==> src/rtl/conv_1x1_sched_if.sv <==
// ---------------------------------------------------------------------------
// conv_1x1_sched_if
// Read-port bundle between the 1x1 conv sequencer and the weight/pixel
// memories.
//   mem_grant    memory -> seq   shared memory port available this cycle
//   wgt_rd_en    seq -> memory   weight read strobe
//   wgt_rd_addr  seq -> memory   weight read address
//   wgt_rd_data  memory -> seq   weight word, valid 1 cycle after wgt_rd_en
//   pxl_rd_en    seq -> memory   pixel read strobe
//   pxl_rd_addr  seq -> memory   pixel read address
//   pxl_rd_data  memory -> seq   pixel word, valid 1 cycle after pxl_rd_en
// Modports: master = sequencer side, slave = memory side.
// ---------------------------------------------------------------------------
interface conv_1x1_sched_if #(
   parameter int DATA_WIDTH = 32,
   parameter int W_ADDR_W   = 20,
   parameter int P_ADDR_W   = 20
);
   logic                  mem_grant;
   logic                  wgt_rd_en;
   logic [W_ADDR_W-1:0]   wgt_rd_addr;
   logic [DATA_WIDTH-1:0] wgt_rd_data;
   logic                  pxl_rd_en;
   logic [P_ADDR_W-1:0]   pxl_rd_addr;
   logic [DATA_WIDTH-1:0] pxl_rd_data;

   modport master (
      input  mem_grant,
      output wgt_rd_en,
      output wgt_rd_addr,
      input  wgt_rd_data,
      output pxl_rd_en,
      output pxl_rd_addr,
      input  pxl_rd_data
   );

   modport slave (
      output mem_grant,
      input  wgt_rd_en,
      input  wgt_rd_addr,
      output wgt_rd_data,
      input  pxl_rd_en,
      input  pxl_rd_addr,
      output pxl_rd_data
   );
endinterface

==> src/rtl/conv_1x1_sched.sv <==
// ---------------------------------------------------------------------------
// conv_1x1_sched
// Sequencer for the 1x1 convolution chain. One layer per accepted start:
// for every output channel it loads CHANNEL_NUM_IN weights into the conv
// core, streams the whole input feature map from pixel memory, then waits
// for IMAGE_SIZE results from the channel adder.
// Ports:
//   clk, reset        clock, synchronous active-high reset
//   start             one-cycle layer start (ignored unless idle)
//   stride2_cfg       stride-2 mode, latched on accepted start
//   mem_bus           weight/pixel read ports (conv_1x1_sched_if.master)
//   valid_weight_in   weight forward strobe to conv core
//   weight_in         weight word to conv core
//   valid_in          pixel forward strobe to loop-data block
//   pxl_in            pixel word to loop-data block
//   stride2           latched stride-2 mode
//   res_valid         result strobe from channel adder
//   oc_idx            current output channel
//   busy              high from accepted start until done
//   done              one-cycle pulse at layer end
// ---------------------------------------------------------------------------
module conv_1x1_sched #(
   parameter int DATA_WIDTH      = 32,
   parameter int CHANNEL_NUM_IN  = 2048,
   parameter int CHANNEL_NUM_OUT = 256,
   parameter int IMAGE_SIZE      = 256,
   parameter int W_ADDR_W        = 20,
   parameter int P_ADDR_W        = 20
) (
   input  logic                  clk,
   input  logic                  reset,
   input  logic                  start,
   input  logic                  stride2_cfg,
   conv_1x1_sched_if.master      mem_bus,
   output logic                  valid_weight_in,
   output logic [DATA_WIDTH-1:0] weight_in,
   output logic                  valid_in,
   output logic [DATA_WIDTH-1:0] pxl_in,
   output logic                  stride2,
   input  logic                  res_valid,
   output logic [15:0]           oc_idx,
   output logic                  busy,
   output logic                  done
);

   localparam int IC_W = (CHANNEL_NUM_IN > 1) ? $clog2(CHANNEL_NUM_IN) : 1;
   localparam int RC_W = $clog2(IMAGE_SIZE + 1);

   localparam logic [IC_W-1:0]     IC_LAST  = IC_W'(CHANNEL_NUM_IN - 1);
   localparam logic [P_ADDR_W-1:0] P_LAST   = P_ADDR_W'(IMAGE_SIZE * CHANNEL_NUM_IN - 1);
   localparam logic [RC_W-1:0]     RC_LAST  = RC_W'(IMAGE_SIZE - 1);
   localparam logic [15:0]         OC_LAST  = 16'(CHANNEL_NUM_OUT - 1);
   localparam logic [W_ADDR_W-1:0] W_STRIDE = W_ADDR_W'(CHANNEL_NUM_IN);

   typedef enum logic [2:0] {
      IDLE   = 3'd0,
      LOAD_W = 3'd1,
      STREAM = 3'd2,
      DRAIN  = 3'd3,
      DONE   = 3'd4
   } state_t;

   state_t                state_r, state_nxt_s;
   logic [IC_W-1:0]       ic_r;
   logic [P_ADDR_W-1:0]   p_r;
   logic [RC_W-1:0]       res_cnt_r;
   logic [W_ADDR_W-1:0]   w_base_r;      // oc_idx*CHANNEL_NUM_IN, kept incrementally
   logic [15:0]           oc_r;
   logic                  busy_r;
   logic                  stride2_r;
   logic                  vw_r;
   logic                  vp_r;
   logic [DATA_WIDTH-1:0] w_hold_r;
   logic [DATA_WIDTH-1:0] p_hold_r;

   logic                  wgt_rd_en_s;
   logic                  pxl_rd_en_s;
   logic                  start_acc_s;
   logic                  w_issue_s;
   logic                  p_issue_s;
   logic                  res_hit_s;
   logic                  res_last_s;
   logic                  ch_next_s;
   logic                  layer_end_s;

   // State register
   always_ff @(posedge clk) begin
      if (reset) begin
         state_r <= IDLE;
      end else begin
         state_r <= state_nxt_s;
      end
   end

   // Next-state decode and per-cycle control strobes
   always_comb begin
      state_nxt_s = state_r;
      wgt_rd_en_s = 1'b0;
      pxl_rd_en_s = 1'b0;
      start_acc_s = 1'b0;
      w_issue_s   = 1'b0;
      p_issue_s   = 1'b0;
      res_hit_s   = 1'b0;
      res_last_s  = 1'b0;
      ch_next_s   = 1'b0;
      layer_end_s = 1'b0;
      case (state_r)
         IDLE: begin
            if (start) begin
               start_acc_s = 1'b1;
               state_nxt_s = LOAD_W;
            end else begin
               state_nxt_s = IDLE;
            end
         end
         LOAD_W: begin
            wgt_rd_en_s = mem_bus.mem_grant;
            w_issue_s   = mem_bus.mem_grant;
            if (mem_bus.mem_grant && (ic_r == IC_LAST)) begin
               state_nxt_s = STREAM;
            end else begin
               state_nxt_s = LOAD_W;
            end
         end
         STREAM: begin
            pxl_rd_en_s = mem_bus.mem_grant;
            p_issue_s   = mem_bus.mem_grant;
            if (mem_bus.mem_grant && (p_r == P_LAST)) begin
               state_nxt_s = DRAIN;
            end else begin
               state_nxt_s = STREAM;
            end
         end
         DRAIN: begin
            res_hit_s = res_valid;
            if (res_valid && (res_cnt_r == RC_LAST)) begin
               res_last_s = 1'b1;
               if (oc_r == OC_LAST) begin
                  state_nxt_s = DONE;
               end else begin
                  ch_next_s   = 1'b1;
                  state_nxt_s = LOAD_W;
               end
            end else begin
               state_nxt_s = DRAIN;
            end
         end
         DONE: begin
            layer_end_s = 1'b1;
            state_nxt_s = IDLE;
         end
         default: begin
            state_nxt_s = IDLE;
         end
      endcase
   end

   // Loop counters, channel index and latched layer configuration
   always_ff @(posedge clk) begin
      if (reset) begin
         ic_r      <= {IC_W{1'b0}};
         p_r       <= {P_ADDR_W{1'b0}};
         res_cnt_r <= {RC_W{1'b0}};
         w_base_r  <= {W_ADDR_W{1'b0}};
         oc_r      <= 16'd0;
         busy_r    <= 1'b0;
         stride2_r <= 1'b0;
      end else begin
         if (start_acc_s) begin
            ic_r      <= {IC_W{1'b0}};
            p_r       <= {P_ADDR_W{1'b0}};
            res_cnt_r <= {RC_W{1'b0}};
            w_base_r  <= {W_ADDR_W{1'b0}};
            oc_r      <= 16'd0;
            busy_r    <= 1'b1;
            stride2_r <= stride2_cfg;
         end
         if (w_issue_s) begin
            ic_r <= (ic_r == IC_LAST) ? {IC_W{1'b0}} : (ic_r + IC_W'(1));
         end
         if (p_issue_s) begin
            p_r <= (p_r == P_LAST) ? {P_ADDR_W{1'b0}} : (p_r + P_ADDR_W'(1));
         end
         // The result counter only clears when DRAIN is left.
         if (res_hit_s) begin
            res_cnt_r <= res_last_s ? {RC_W{1'b0}} : (res_cnt_r + RC_W'(1));
         end
         if (ch_next_s) begin
            oc_r     <= oc_r + 16'd1;
            w_base_r <= w_base_r + W_STRIDE;
         end
         if (layer_end_s) begin
            busy_r <= 1'b0;
         end
      end
   end

   // Forward strobes lag the read strobes by one cycle; data words hold
   // their last forwarded value between strobes.
   always_ff @(posedge clk) begin
      if (reset) begin
         vw_r     <= 1'b0;
         vp_r     <= 1'b0;
         w_hold_r <= {DATA_WIDTH{1'b0}};
         p_hold_r <= {DATA_WIDTH{1'b0}};
      end else begin
         vw_r <= wgt_rd_en_s;
         vp_r <= pxl_rd_en_s;
         if (vw_r) begin
            w_hold_r <= mem_bus.wgt_rd_data;
         end
         if (vp_r) begin
            p_hold_r <= mem_bus.pxl_rd_data;
         end
      end
   end

   // Memory data arrives in the strobe cycle, so it is passed straight through.
   assign weight_in           = vw_r ? mem_bus.wgt_rd_data : w_hold_r;
   assign pxl_in              = vp_r ? mem_bus.pxl_rd_data : p_hold_r;
   assign valid_weight_in     = vw_r;
   assign valid_in            = vp_r;

   assign mem_bus.wgt_rd_en   = wgt_rd_en_s;
   assign mem_bus.wgt_rd_addr = w_base_r + W_ADDR_W'(ic_r);
   assign mem_bus.pxl_rd_en   = pxl_rd_en_s;
   assign mem_bus.pxl_rd_addr = p_r;

   assign stride2             = stride2_r;
   assign oc_idx              = oc_r;
   assign busy                = busy_r;
   assign done                = (state_r == DONE);

endmodule

==> src/flat_wrapper.sv <==
// flat-port wrapper written by rule: the top's interface ports become plain ports
module conv_1x1_sched_flat 
#(
   parameter int DATA_WIDTH      = 32,
   parameter int CHANNEL_NUM_IN  = 2048,
   parameter int CHANNEL_NUM_OUT = 256,
   parameter int IMAGE_SIZE      = 256,
   parameter int W_ADDR_W        = 20,
   parameter int P_ADDR_W        = 20
)
  (clk, reset, start, stride2_cfg, valid_weight_in, weight_in, valid_in, pxl_in, stride2, res_valid, oc_idx, busy, done, mem_bus_mem_grant, mem_bus_wgt_rd_en, mem_bus_wgt_rd_addr, mem_bus_wgt_rd_data, mem_bus_pxl_rd_en, mem_bus_pxl_rd_addr, mem_bus_pxl_rd_data);
  conv_1x1_sched_if #(.DATA_WIDTH(DATA_WIDTH), .W_ADDR_W(W_ADDR_W), .P_ADDR_W(P_ADDR_W)) mem_bus_i ();
  input  logic clk;
  input  logic reset;
  input  logic start;
  input  logic stride2_cfg;
  output logic valid_weight_in;
  output logic [DATA_WIDTH-1:0] weight_in;
  output logic valid_in;
  output logic [DATA_WIDTH-1:0] pxl_in;
  output logic stride2;
  input  logic res_valid;
  output logic [15:0] oc_idx;
  output logic busy;
  output logic done;
  input wire logic [$bits(mem_bus_i.mem_grant)-1:0] mem_bus_mem_grant;
  output wire logic [$bits(mem_bus_i.wgt_rd_en)-1:0] mem_bus_wgt_rd_en;
  output wire logic [$bits(mem_bus_i.wgt_rd_addr)-1:0] mem_bus_wgt_rd_addr;
  input wire logic [$bits(mem_bus_i.wgt_rd_data)-1:0] mem_bus_wgt_rd_data;
  output wire logic [$bits(mem_bus_i.pxl_rd_en)-1:0] mem_bus_pxl_rd_en;
  output wire logic [$bits(mem_bus_i.pxl_rd_addr)-1:0] mem_bus_pxl_rd_addr;
  input wire logic [$bits(mem_bus_i.pxl_rd_data)-1:0] mem_bus_pxl_rd_data;
  assign mem_bus_i.mem_grant = mem_bus_mem_grant;
  assign mem_bus_wgt_rd_en = mem_bus_i.wgt_rd_en;
  assign mem_bus_wgt_rd_addr = mem_bus_i.wgt_rd_addr;
  assign mem_bus_i.wgt_rd_data = mem_bus_wgt_rd_data;
  assign mem_bus_pxl_rd_en = mem_bus_i.pxl_rd_en;
  assign mem_bus_pxl_rd_addr = mem_bus_i.pxl_rd_addr;
  assign mem_bus_i.pxl_rd_data = mem_bus_pxl_rd_data;
  conv_1x1_sched #(.DATA_WIDTH(DATA_WIDTH), .CHANNEL_NUM_IN(CHANNEL_NUM_IN), .CHANNEL_NUM_OUT(CHANNEL_NUM_OUT), .IMAGE_SIZE(IMAGE_SIZE), .W_ADDR_W(W_ADDR_W), .P_ADDR_W(P_ADDR_W)) u_core (.clk(clk), .reset(reset), .start(start), .stride2_cfg(stride2_cfg), .mem_bus(mem_bus_i), .valid_weight_in(valid_weight_in), .weight_in(weight_in), .valid_in(valid_in), .pxl_in(pxl_in), .stride2(stride2), .res_valid(res_valid), .oc_idx(oc_idx), .busy(busy), .done(done));
endmodule
==> config.mk <==
export PLATFORM = ihp-sg13g2
export DESIGN_NAME = conv_1x1_sched_flat
export DESIGN_NICKNAME = d
export VERILOG_FILES = /design/src/rtl/conv_1x1_sched_if.sv /design/src/rtl/conv_1x1_sched.sv /design/src/flat_wrapper.sv
export SDC_FILE = /design/constraint.sdc
export NUM_CORES = 1
export LEC_CHECK = 0
export BUFFER_PORTS_ARGS = -buffer_cell sg13g2_buf_1
export CAP_MARGIN = 0
export CORE_MARGIN = 18
export CORE_UTILIZATION = 54
export CTS_CLUSTER_DIAMETER = 80
export DETAILED_ROUTE_END_ITERATION = 10
export PLACE_DENSITY = 0.92
export SLEW_MARGIN = 40
export SYNTH_ARGS = -nofsm -noshare
export SYNTH_HDL_FRONTEND = slang
export SYNTH_SLANG_ARGS = --single-unit
==> constraint.sdc <==
create_clock -name clk -period 3.8 [get_ports clk]
set_clock_uncertainty 0.15 [all_clocks]
set_input_delay 0.95 -clock clk [delete_from_list [all_inputs] [get_ports clk]]
set_output_delay 0.95 -clock clk [all_outputs]
set_load 0.02 [all_outputs]
==> results_dict.tcl, run 1 <==
set metrics [dict create \
    path_max_fanout 8 \
    critPathCaptureType "output port" \
    dr.pass1.iters 4 \
    synth_xor_area_frac 0.00814 \
    wl_per_cell_um 24.9 \
    drt-initial-drc-count 381 \
    postCtsSetupRepairBufs 0 \
    vdd_ir_drop_max_mv 4.87 \
    p_seq_frac 0.509 \
    vias 5892 \
    root_buffer "buf_8" \
    initial_utilization 0.558 \
    numCtsBuffers 49 \
    post-route-util 0.725 \
    num_rows 39 \
    maxCapViolations 0 \
    diodes 0 \
    fillers 972 \
    p_int_mw 3.25 \
    swShare 0.158 \
    core_area_um2 22400 \
    mostFrequentLayoutCells "buf_1 (240), dfrbpq_1 (136), tiehi (136)" \
    combPwrFrac 0.031 \
    io_pins 197 \
    ys_seq_area_frac 0.534 \
    cts_hold_buffers 0 \
    cts.clk_slew.worst_paths_ps 20 \
    finalNetCount 1136 \
    clkPwrFrac 0.460 \
    synth_comb_area_leader "simple AND/OR/NAND/NOR gates" \
    routed_wl_um 26700 \
    taps 0 \
    clock_latency_ps 370 \
    grt_pass1_vias 5798 \
    gp_congestion 0.586 \
    drive_above_1_share 0.0504 \
    fp.dieW_um 188 \
    cts_resized 0 \
    violations "max-fanout violations" \
    grt_start_max_net_pins 17 \
    crit_type "in -> out" \
    required_ps 2700 \
    place_ws_ps 1090 \
    place_inst 1015 \
    rsz0062_at_grt "no" \
    status "finished with violations" \
    final_cells 1072 \
    synthMuxAreaShare 0.102 \
    setup_ws_ps 1100 \
    fin_crit_sh 0.709 \
    arrival_ps 1600 \
    setup_tns_ps 0 \
    yosys_warnings 1 \
    grt_use_total 0.100 \
    synth_compound_area_frac 0.0986 \
    cpMaxStageDelayCell "nand2_1" \
    synth_top_area_cell "dfrbpq_1" \
    start_kind "input pin" \
    fp.dieArea_um2 35400 \
    syn_area_um2 12500 \
    power.density_nw_per_um2 238 \
    p_total_mw 3.86 \
    worst_pin_slew_ps 445 \
    grt_pass1_wl_um 41200 \
    fin_crit_ps 2700 \
    power_switching_mw 0.609 \
    ctsHtreeMaxLevel 5 \
    syn_area_per_cell_um2 17.6 \
    synth_area_leaders "dfrbpq_1 (53%), mux2_1 (10%), and2_1 (5.4%)" \
    max_stage_delay_ps 220 \
    cts_max_path_buffers 3 \
    drv_fanout 1 \
    grt_overflow_total 0 \
    area_growth_pct 29.9 \
    post-route-drc-count 0 \
    cts_tree "done" \
    hold_violations 0 \
    port_buffers 196 \
    vias_per_cell 5.50 \
    synth_top_cell_area_share 0.534 \
    antenna_found_initial 0 \
    synth.distinct_cells 32 \
    path_cells "buf_1 -> nor2b_1 -> nand2_1 -> inv_1 -> buf_1" \
    final_antenna_net_count 0 \
    leakage_nw 488 \
    synthCells 708 \
    slew_violations 0 \
    cpMostUsedCell "buf_1" \
    fmax_ghz 0.371 \
    post-dp-hpwl_um 20100 \
    setup_viol 0 \
    clkSinkCount 136 \
    min_path_type "reg -> reg" \
    relSlewSlack 0.822 \
    mostFrequentLayoutCell "buf_1" \
    ys_seq_elements 136 \
    yosys.area_share.simple 0.203 \
    die-height_um 188 \
]
==> synth_stat cells <==
cell type	count
nor3_1	11
nor4_2	1
nand2_2	1
a21o_1	6
nor4_1	6
and2_1	75
mux2_1	70
tiehi	1
and4_1	10
nor2b_1	3
nor3_2	2
a22oi_1	12
nor2_1	39
buf_1	58
xor2_1	4
buf_8	1
buf_4	1
nand3_1	29
or3_1	3
buf_2	8
xnor2_1	3
o21ai_1	49
nand3b_1	17
dfrbpq_1	136
and3_1	7
nand4_1	17
inv_1	27
nor2_2	1
nand2_1	29
nand2b_1	15
or2_1	2
a21oi_1	64
==> power by group through the flow <==
stage	clock [mW]	combinational [mW]	sequential [mW]
2_1_floorplan	0	0.0715	1.98
3_3_place_gp	0	0.113	1.98
3_5_place_dp	0	0.115	1.98
4_1_cts	1.79	0.117	1.96
5_1_grt	1.87	0.134	1.96
6_report	1.78	0.121	1.96
==> through the flow <==
step,area (µm²),hold WS [ps]
floorplan,13500,109
global placement,14700,125
detailed placement,14700,130
CTS,16200,137
global route,16200,152
finish,16200,133
==> worst max-delay path, delay by kind of cell <==
family                 cells  cell delay, ps
AND/OR/NAND/NOR            2             350
buffers and inverters      3             290
==> kinds of logic (layout without fill, tap and decap cells) <==
family	Yosys count	in the layout
and+or+nand+nor	268	268
xor gates and xnor gates	7	7
muxes	70	70
other	1	136
buffers and inverters	95	324
DFF	136	136
AOI/OAI and AO/OA	131	131
==> registers in the layout (all words and copies together), names as in the netlist <==
| register | flops |
|---|---|
| u_core.state_r | 3 |
| u_core.w_base_r | 9 |
| u_core.w_hold_r | 32 |
| u_core.ic_r | 11 |
| u_core.mem_bus.pxl_rd_addr | 20 |
| u_core.stride2 | 1 |
| u_core.oc_idx | 16 |
| u_core.p_hold_r | 32 |
| u_core.busy | 1 |
| u_core.valid_in | 1 |
| u_core.res_cnt_r | 9 |
| u_core.valid_weight_in | 1 |
==> worst paths after layout <==
check	cells past startpoint	startpoint	to	slack, ps
worst max register to register	7	u_core.oc_idx[2]	u_core.oc_idx[1]	1800
worst max-delay path	5	mem_bus_mem_grant	mem_bus_pxl_rd_en	1100
worst min-delay path	1	u_core.res_cnt_r[8]	u_core.res_cnt_r[8]	130
worst min register to register	1	u_core.res_cnt_r[8]	u_core.res_cnt_r[8]	130
==> cell type report <==
class                      count  area (µm²)  share of cell area
timing repair buffer         240        1740               0.107
clock inverter                 8        43.5             0.00268
tie                          136         987              0.0608
inverter                      27         147             0.00906
sequential                   136        6660               0.411
multi-input combinational    476        5140               0.317
clock buffer                  49        1500              0.0927
==> per-layer routing <==
metal / vias up / wire [µm] / global-route usage
Metal1: 3125 / - / -
Metal2: 2638 / 14400 / 0.262
Metal3: 129 / 11600 / 0.151
Metal4: 0 / 620 / 0
Metal5: - / 0 / 0
(Power assumes the default switching activity.)
==> run 2: changes to the inputs <==
==> constraint.sdc (replaced) <==
create_clock -name clk -period 2.8 [get_ports clk]
set_clock_uncertainty 0.15 [all_clocks]
set_input_delay 0.7 -clock clk [delete_from_list [all_inputs] [get_ports clk]]
set_output_delay 0.7 -clock clk [all_outputs]
set_load 0.02 [all_outputs]
==> run 2 against run 1 <==
Effect of this change:
- sequential power is 36% higher
- wire length is 2.0% higher
- die area stayed put
- critical endpoint is now pxl_in[29]
- final cell count is 0.19% higher
- critical path depth is 1 lower
- largest power group unchanged
- design area hardly changed
- worst hold slack worse by 5.4 ps
- flip-flop and latch count stayed put
- sequential share of layout area hardly changed
- the flow still finishes with violations (max-fanout violations)
==> results_dict.tcl, run 2 (synthesis results as in run 1) <==
set metrics [dict create \
    status "finished with violations" \
    violations "max-fanout violations" \
    routed_wl_um 27200 \
    start_kind "flip-flop" \
    final-seq-area_um2 6660 \
    initial_utilization 0.558 \
    grt_start_max_net_pins 17 \
    grt_use_total 0.103 \
    multi_input_area_um2 5140 \
    fin_crit_sh 0.845 \
    grt_overflow_total 0 \
    post-dp-hpwl_um 20100 \
    post-route-drc-count 0 \
    wl_per_cell_um 25.4 \
    maxCapViolations 0 \
    die-height_um 188 \
    max_stage_delay_ps 310 \
    fp.dieArea_um2 35400 \
    vias 5967 \
    fillers 962 \
    root_buffer "buf_8" \
    slew_violations 0 \
    port_buffers 196 \
    p_seq_frac 0.508 \
    area_growth_pct 30.1 \
    rsz0062_at_grt "no" \
    worst_pin_slew_ps 444 \
    p_total_mw 5.25 \
    taps 0 \
    ctsHtreeMaxLevel 5 \
    place_ws_ps 678 \
    cpMostUsedCell "buf_1" \
    setup_tns_ps 0 \
    crit_type "reg -> out" \
    mostFrequentLayoutCells "buf_1 (242), dfrbpq_1 (136), tiehi (136)" \
    setup_viol 0 \
    cts_max_path_buffers 3 \
    cpMaxStageDelayCell "dfrbpq_1" \
    relSlewSlack 0.823 \
    antenna_found_initial 0 \
    path_cells "buf_1 -> buf_1 -> mux2_1 -> buf_1" \
    hold_violations 0 \
    mostFrequentLayoutCell "buf_1" \
    arrival_ps 1520 \
    drive_above_1_share 0.0503 \
    min_path_type "reg -> reg" \
    final_antenna_net_count 0 \
    required_ps 1950 \
    drv_fanout 1 \
    reg2reg_slack_ps 890 \
    clock_latency_ps 370 \
    leakage_nw 490 \
    p_int_mw 4.41 \
    grt_pass1_wl_um 42100 \
    cts_resized 0 \
    setup_ws_ps 433 \
    vias_per_cell 5.56 \
    num_rows 39 \
    fmax_ghz 0.422 \
    clkPwrFrac 0.461 \
    path_max_fanout 8 \
    core_area_um2 22400 \
    dr.pass1.iters 4 \
    critPathCaptureType "output port" \
    diodes 0 \
    gp_congestion 0.587 \
    power.density_nw_per_um2 323 \
    fp.dieW_um 188 \
    place_area_um2 14700 \
    power_switching_mw 0.836 \
    fin_crit_ps 2370 \
    cts.clk_slew.worst_paths_ps 20 \
    vdd_ir_drop_max_mv 2.62 \
    drt-initial-drc-count 322 \
    combPwrFrac 0.031 \
    swShare 0.159 \
    cts_tree "done" \
    grt_pass1_vias 5981 \
    finalNetCount 1138 \
    postCtsSetupRepairBufs 0 \
    cts_hold_buffers 0 \
    numCtsBuffers 49 \
    design_area_um2 16200 \
    io_pins 197 \
    clkSinkCount 136 \
]
==> run 2: changes by cell type in the layout (fill, tap and decap cells not counted) <==
cell and change:
buf_1 +2
==> run 2: critical path, delay by kind of cell, from the launching register on <==
kind / cells / cell delay [ps]
buffers and inverters: 3 / 590
muxes: 1 / 250
DFF: 1 / 310
==> run 2: final timing paths <==
check	start	to	depth (start not counted)
setup / recovery	u_core.valid_in	pxl_in[29]	4
hold / removal	u_core.res_cnt_r[8]	u_core.res_cnt_r[8]	1
hold reg to reg	u_core.res_cnt_r[8]	u_core.res_cnt_r[8]	1
setup reg to reg	u_core.oc_idx[0]	u_core.w_base_r[12]	7
==> run 2: per-stage QoR <==
stage          utilization  instances  hold slack (ps)
2_1_floorplan            -        843              109
3_3_place_gp         0.657       1017              122
3_5_place_dp         0.657       1017              125
4_1_cts              0.726       1074              132
5_1_grt              0.726       1074              148
6_report             0.726       1074              127
==> run 2: layer usage <==
metal	wire length, µm	GRT usage	up-vias
Metal1	-	-	3137
Metal5	35	0	-
Metal4	624	0.000501	4
Metal2	14600	0.264	2675
Metal3	11900	0.158	151
==> run 2: final cells by class <==
class	count	share of cell area
clock buffer	49	0.0926
multi-input combinational	476	0.316
tie	136	0.0608
sequential	136	0.410
inverter	27	0.00905
clock inverter	8	0.00268
timing repair buffer	242	0.108
==> run 2: power by group through the flow <==
stage	logic, mW	clock network, mW	registers (mW)
after floorplan	0.0970	0	2.68
after global placement	0.153	0	2.69
after detailed placement	0.158	0	2.69
after CTS	0.160	2.44	2.67
after global routing	0.183	2.55	2.67
final	0.165	2.42	2.67
==> run 3: changes to the inputs <==
==> constraint.sdc (replaced) <==
create_clock -name clk -period 2.4 [get_ports clk]
set_clock_uncertainty 0.15 [all_clocks]
set_input_delay 0.6 -clock clk [delete_from_list [all_inputs] [get_ports clk]]
set_output_delay 0.6 -clock clk [all_outputs]
set_load 0.02 [all_outputs]
==> run 3 against run 2 <==
Effect of this change:
- the flow still finishes with violations (max-fanout violations)
- clock-buffer cell count unchanged
- design area up 0.22%
- worst setup slack worse by 210 ps
- clock power up 16%
- first-iteration DRC count up 19%
- largest cell class unchanged
- combinational power up 17%
- largest power group unchanged
- sequential share of layout area down 0.092 points
- highest routed layer is now Metal4
- critical endpoint is now weight_in[21]
- sequential power up 16%
- flip-flop and latch count unchanged
==> results_dict.tcl, run 3 (synthesis results as in run 1) <==
set metrics [dict create \
    routed-wl-metal3_um 11800 \
    wl_per_cell_um 25.2 \
    clock_latency_ps 360 \
    final_cells 1078 \
    min_path_type "reg -> reg" \
    violations "max-fanout violations" \
    cts_resized 0 \
    r2r_cells 6 \
    grt_pass1_vias 5938 \
    fp.dieW_um 188 \
    hold_violations 0 \
    cts_hold_buffers 0 \
    io_pins 197 \
    mostFrequentLayoutCells "buf_1 (242), dfrbpq_1 (136), tiehi (136)" \
    taps 0 \
    area_growth_pct 30.3 \
    drt-initial-drc-count 383 \
    arrival_ps 1420 \
    grt_pass1_wl_um 42300 \
    whs_path_depth 1 \
    routed_wl_um 27200 \
    postCtsSetupRepairBufs 0 \
    vdd_ir_drop_max_mv 5.90 \
    place_ws_ps 308 \
    rsz0062_at_grt "no" \
    setup_ws_ps 226 \
    fillers 943 \
    cts.clk_slew.worst_paths_ps 30 \
    grt_use_total 0.102 \
    slew_violations 0 \
    antenna_found_initial 0 \
    ctsHtreeMaxLevel 5 \
    finalNetCount 1142 \
    cts_max_path_buffers 3 \
    wl_metal4_um 911 \
    core_area_um2 22400 \
    setup_viol 0 \
    drt-metal2-wl_um 14400 \
    crit_type "reg -> out" \
    start_kind "flip-flop" \
    required_ps 1650 \
    grt_start_max_net_pins 17 \
    vias_per_cell 5.60 \
    critPathCaptureType "output port" \
    numCtsBuffers 49 \
    fmax_ghz 0.460 \
    num_rows 39 \
    fp.dieArea_um2 35400 \
    fin_crit_ps 2170 \
    fin_crit_sh 0.906 \
    setup_tns_ps 0 \
    post-route-drc-count 0 \
    cts_tree "done" \
    multi_input_area_um2 5140 \
    die-height_um 188 \
    drv_fanout 1 \
    dr.pass1.iters 5 \
    drive_above_1_share 0.0538 \
    mostFrequentLayoutCell "buf_1" \
    gp_congestion 0.585 \
    diodes 0 \
    clkSinkCount 136 \
    post-dp-hpwl_um 19900 \
    relSlewSlack 0.847 \
    place_inst 1021 \
    final_antenna_net_count 0 \
    final-seq-area_um2 6660 \
    grt_overflow_total 0 \
    maxCapViolations 0 \
    path_max_fanout 8 \
    worst_pin_slew_ps 383 \
    initial_utilization 0.558 \
    power.density_nw_per_um2 375 \
    root_buffer "buf_8" \
    status "finished with violations" \
    port_buffers 196 \
    vias 6033 \
    leakage_nw 491 \
]
## run 3: final cells by class
type / instances / area share
clock buffers: 49 / 0.0924
clock inverters: 8 / 0.00268
inverters: 27 / 0.00903
multi-input cells: 476 / 0.316
flip-flops and latches: 136 / 0.409
tie cells: 136 / 0.0607
repair buffers: 246 / 0.110
## run 3: path summary, 6_finish.rpt
path	slack, ps	endpoint	from
worst max-delay path	230	weight_in[21]	u_core.valid_weight_in
worst min-delay path	130	u_core.res_cnt_r[8]	u_core.res_cnt_r[8]
worst max register to register	520	u_core.w_base_r[12]	u_core.res_cnt_r[1]
worst min register to register	130	u_core.res_cnt_r[8]	u_core.res_cnt_r[8]
## run 3: worst max-delay path, stage by stage (launching register included)
cell and delay, ps:
dfrbpq_1 300, buf_2 170, buf_1 220, mux2_1 230, buf_1 130
## run 3: metal layers
layer   vias to the layer above  GRT usage  share of wire
Metal1                     3146          -              -
Metal2                     2704      0.265           0.53
Metal3                      183      0.156           0.44
Metal4                        0    0.00163          0.034
Metal5                        -          0              0
## run 3: through the flow
stage,hold WS [ps],util,power (mW),area (µm²)
global placement,123,0.659,3.31,14700
finish,129,0.728,6.11,16300
global route,145,0.728,6.26,16300
floorplan,109,-,3.25,13500
CTS,132,0.728,6.12,16300
detailed placement,122,0.659,3.32,14700
## run 3: report_power, final
group	switching [mW]	internal (mW)	total [mW]
combinational	0.128	0.0652	0.193
clock	0.823	1.98	2.81
sequential	0.00943	3.10	3.11
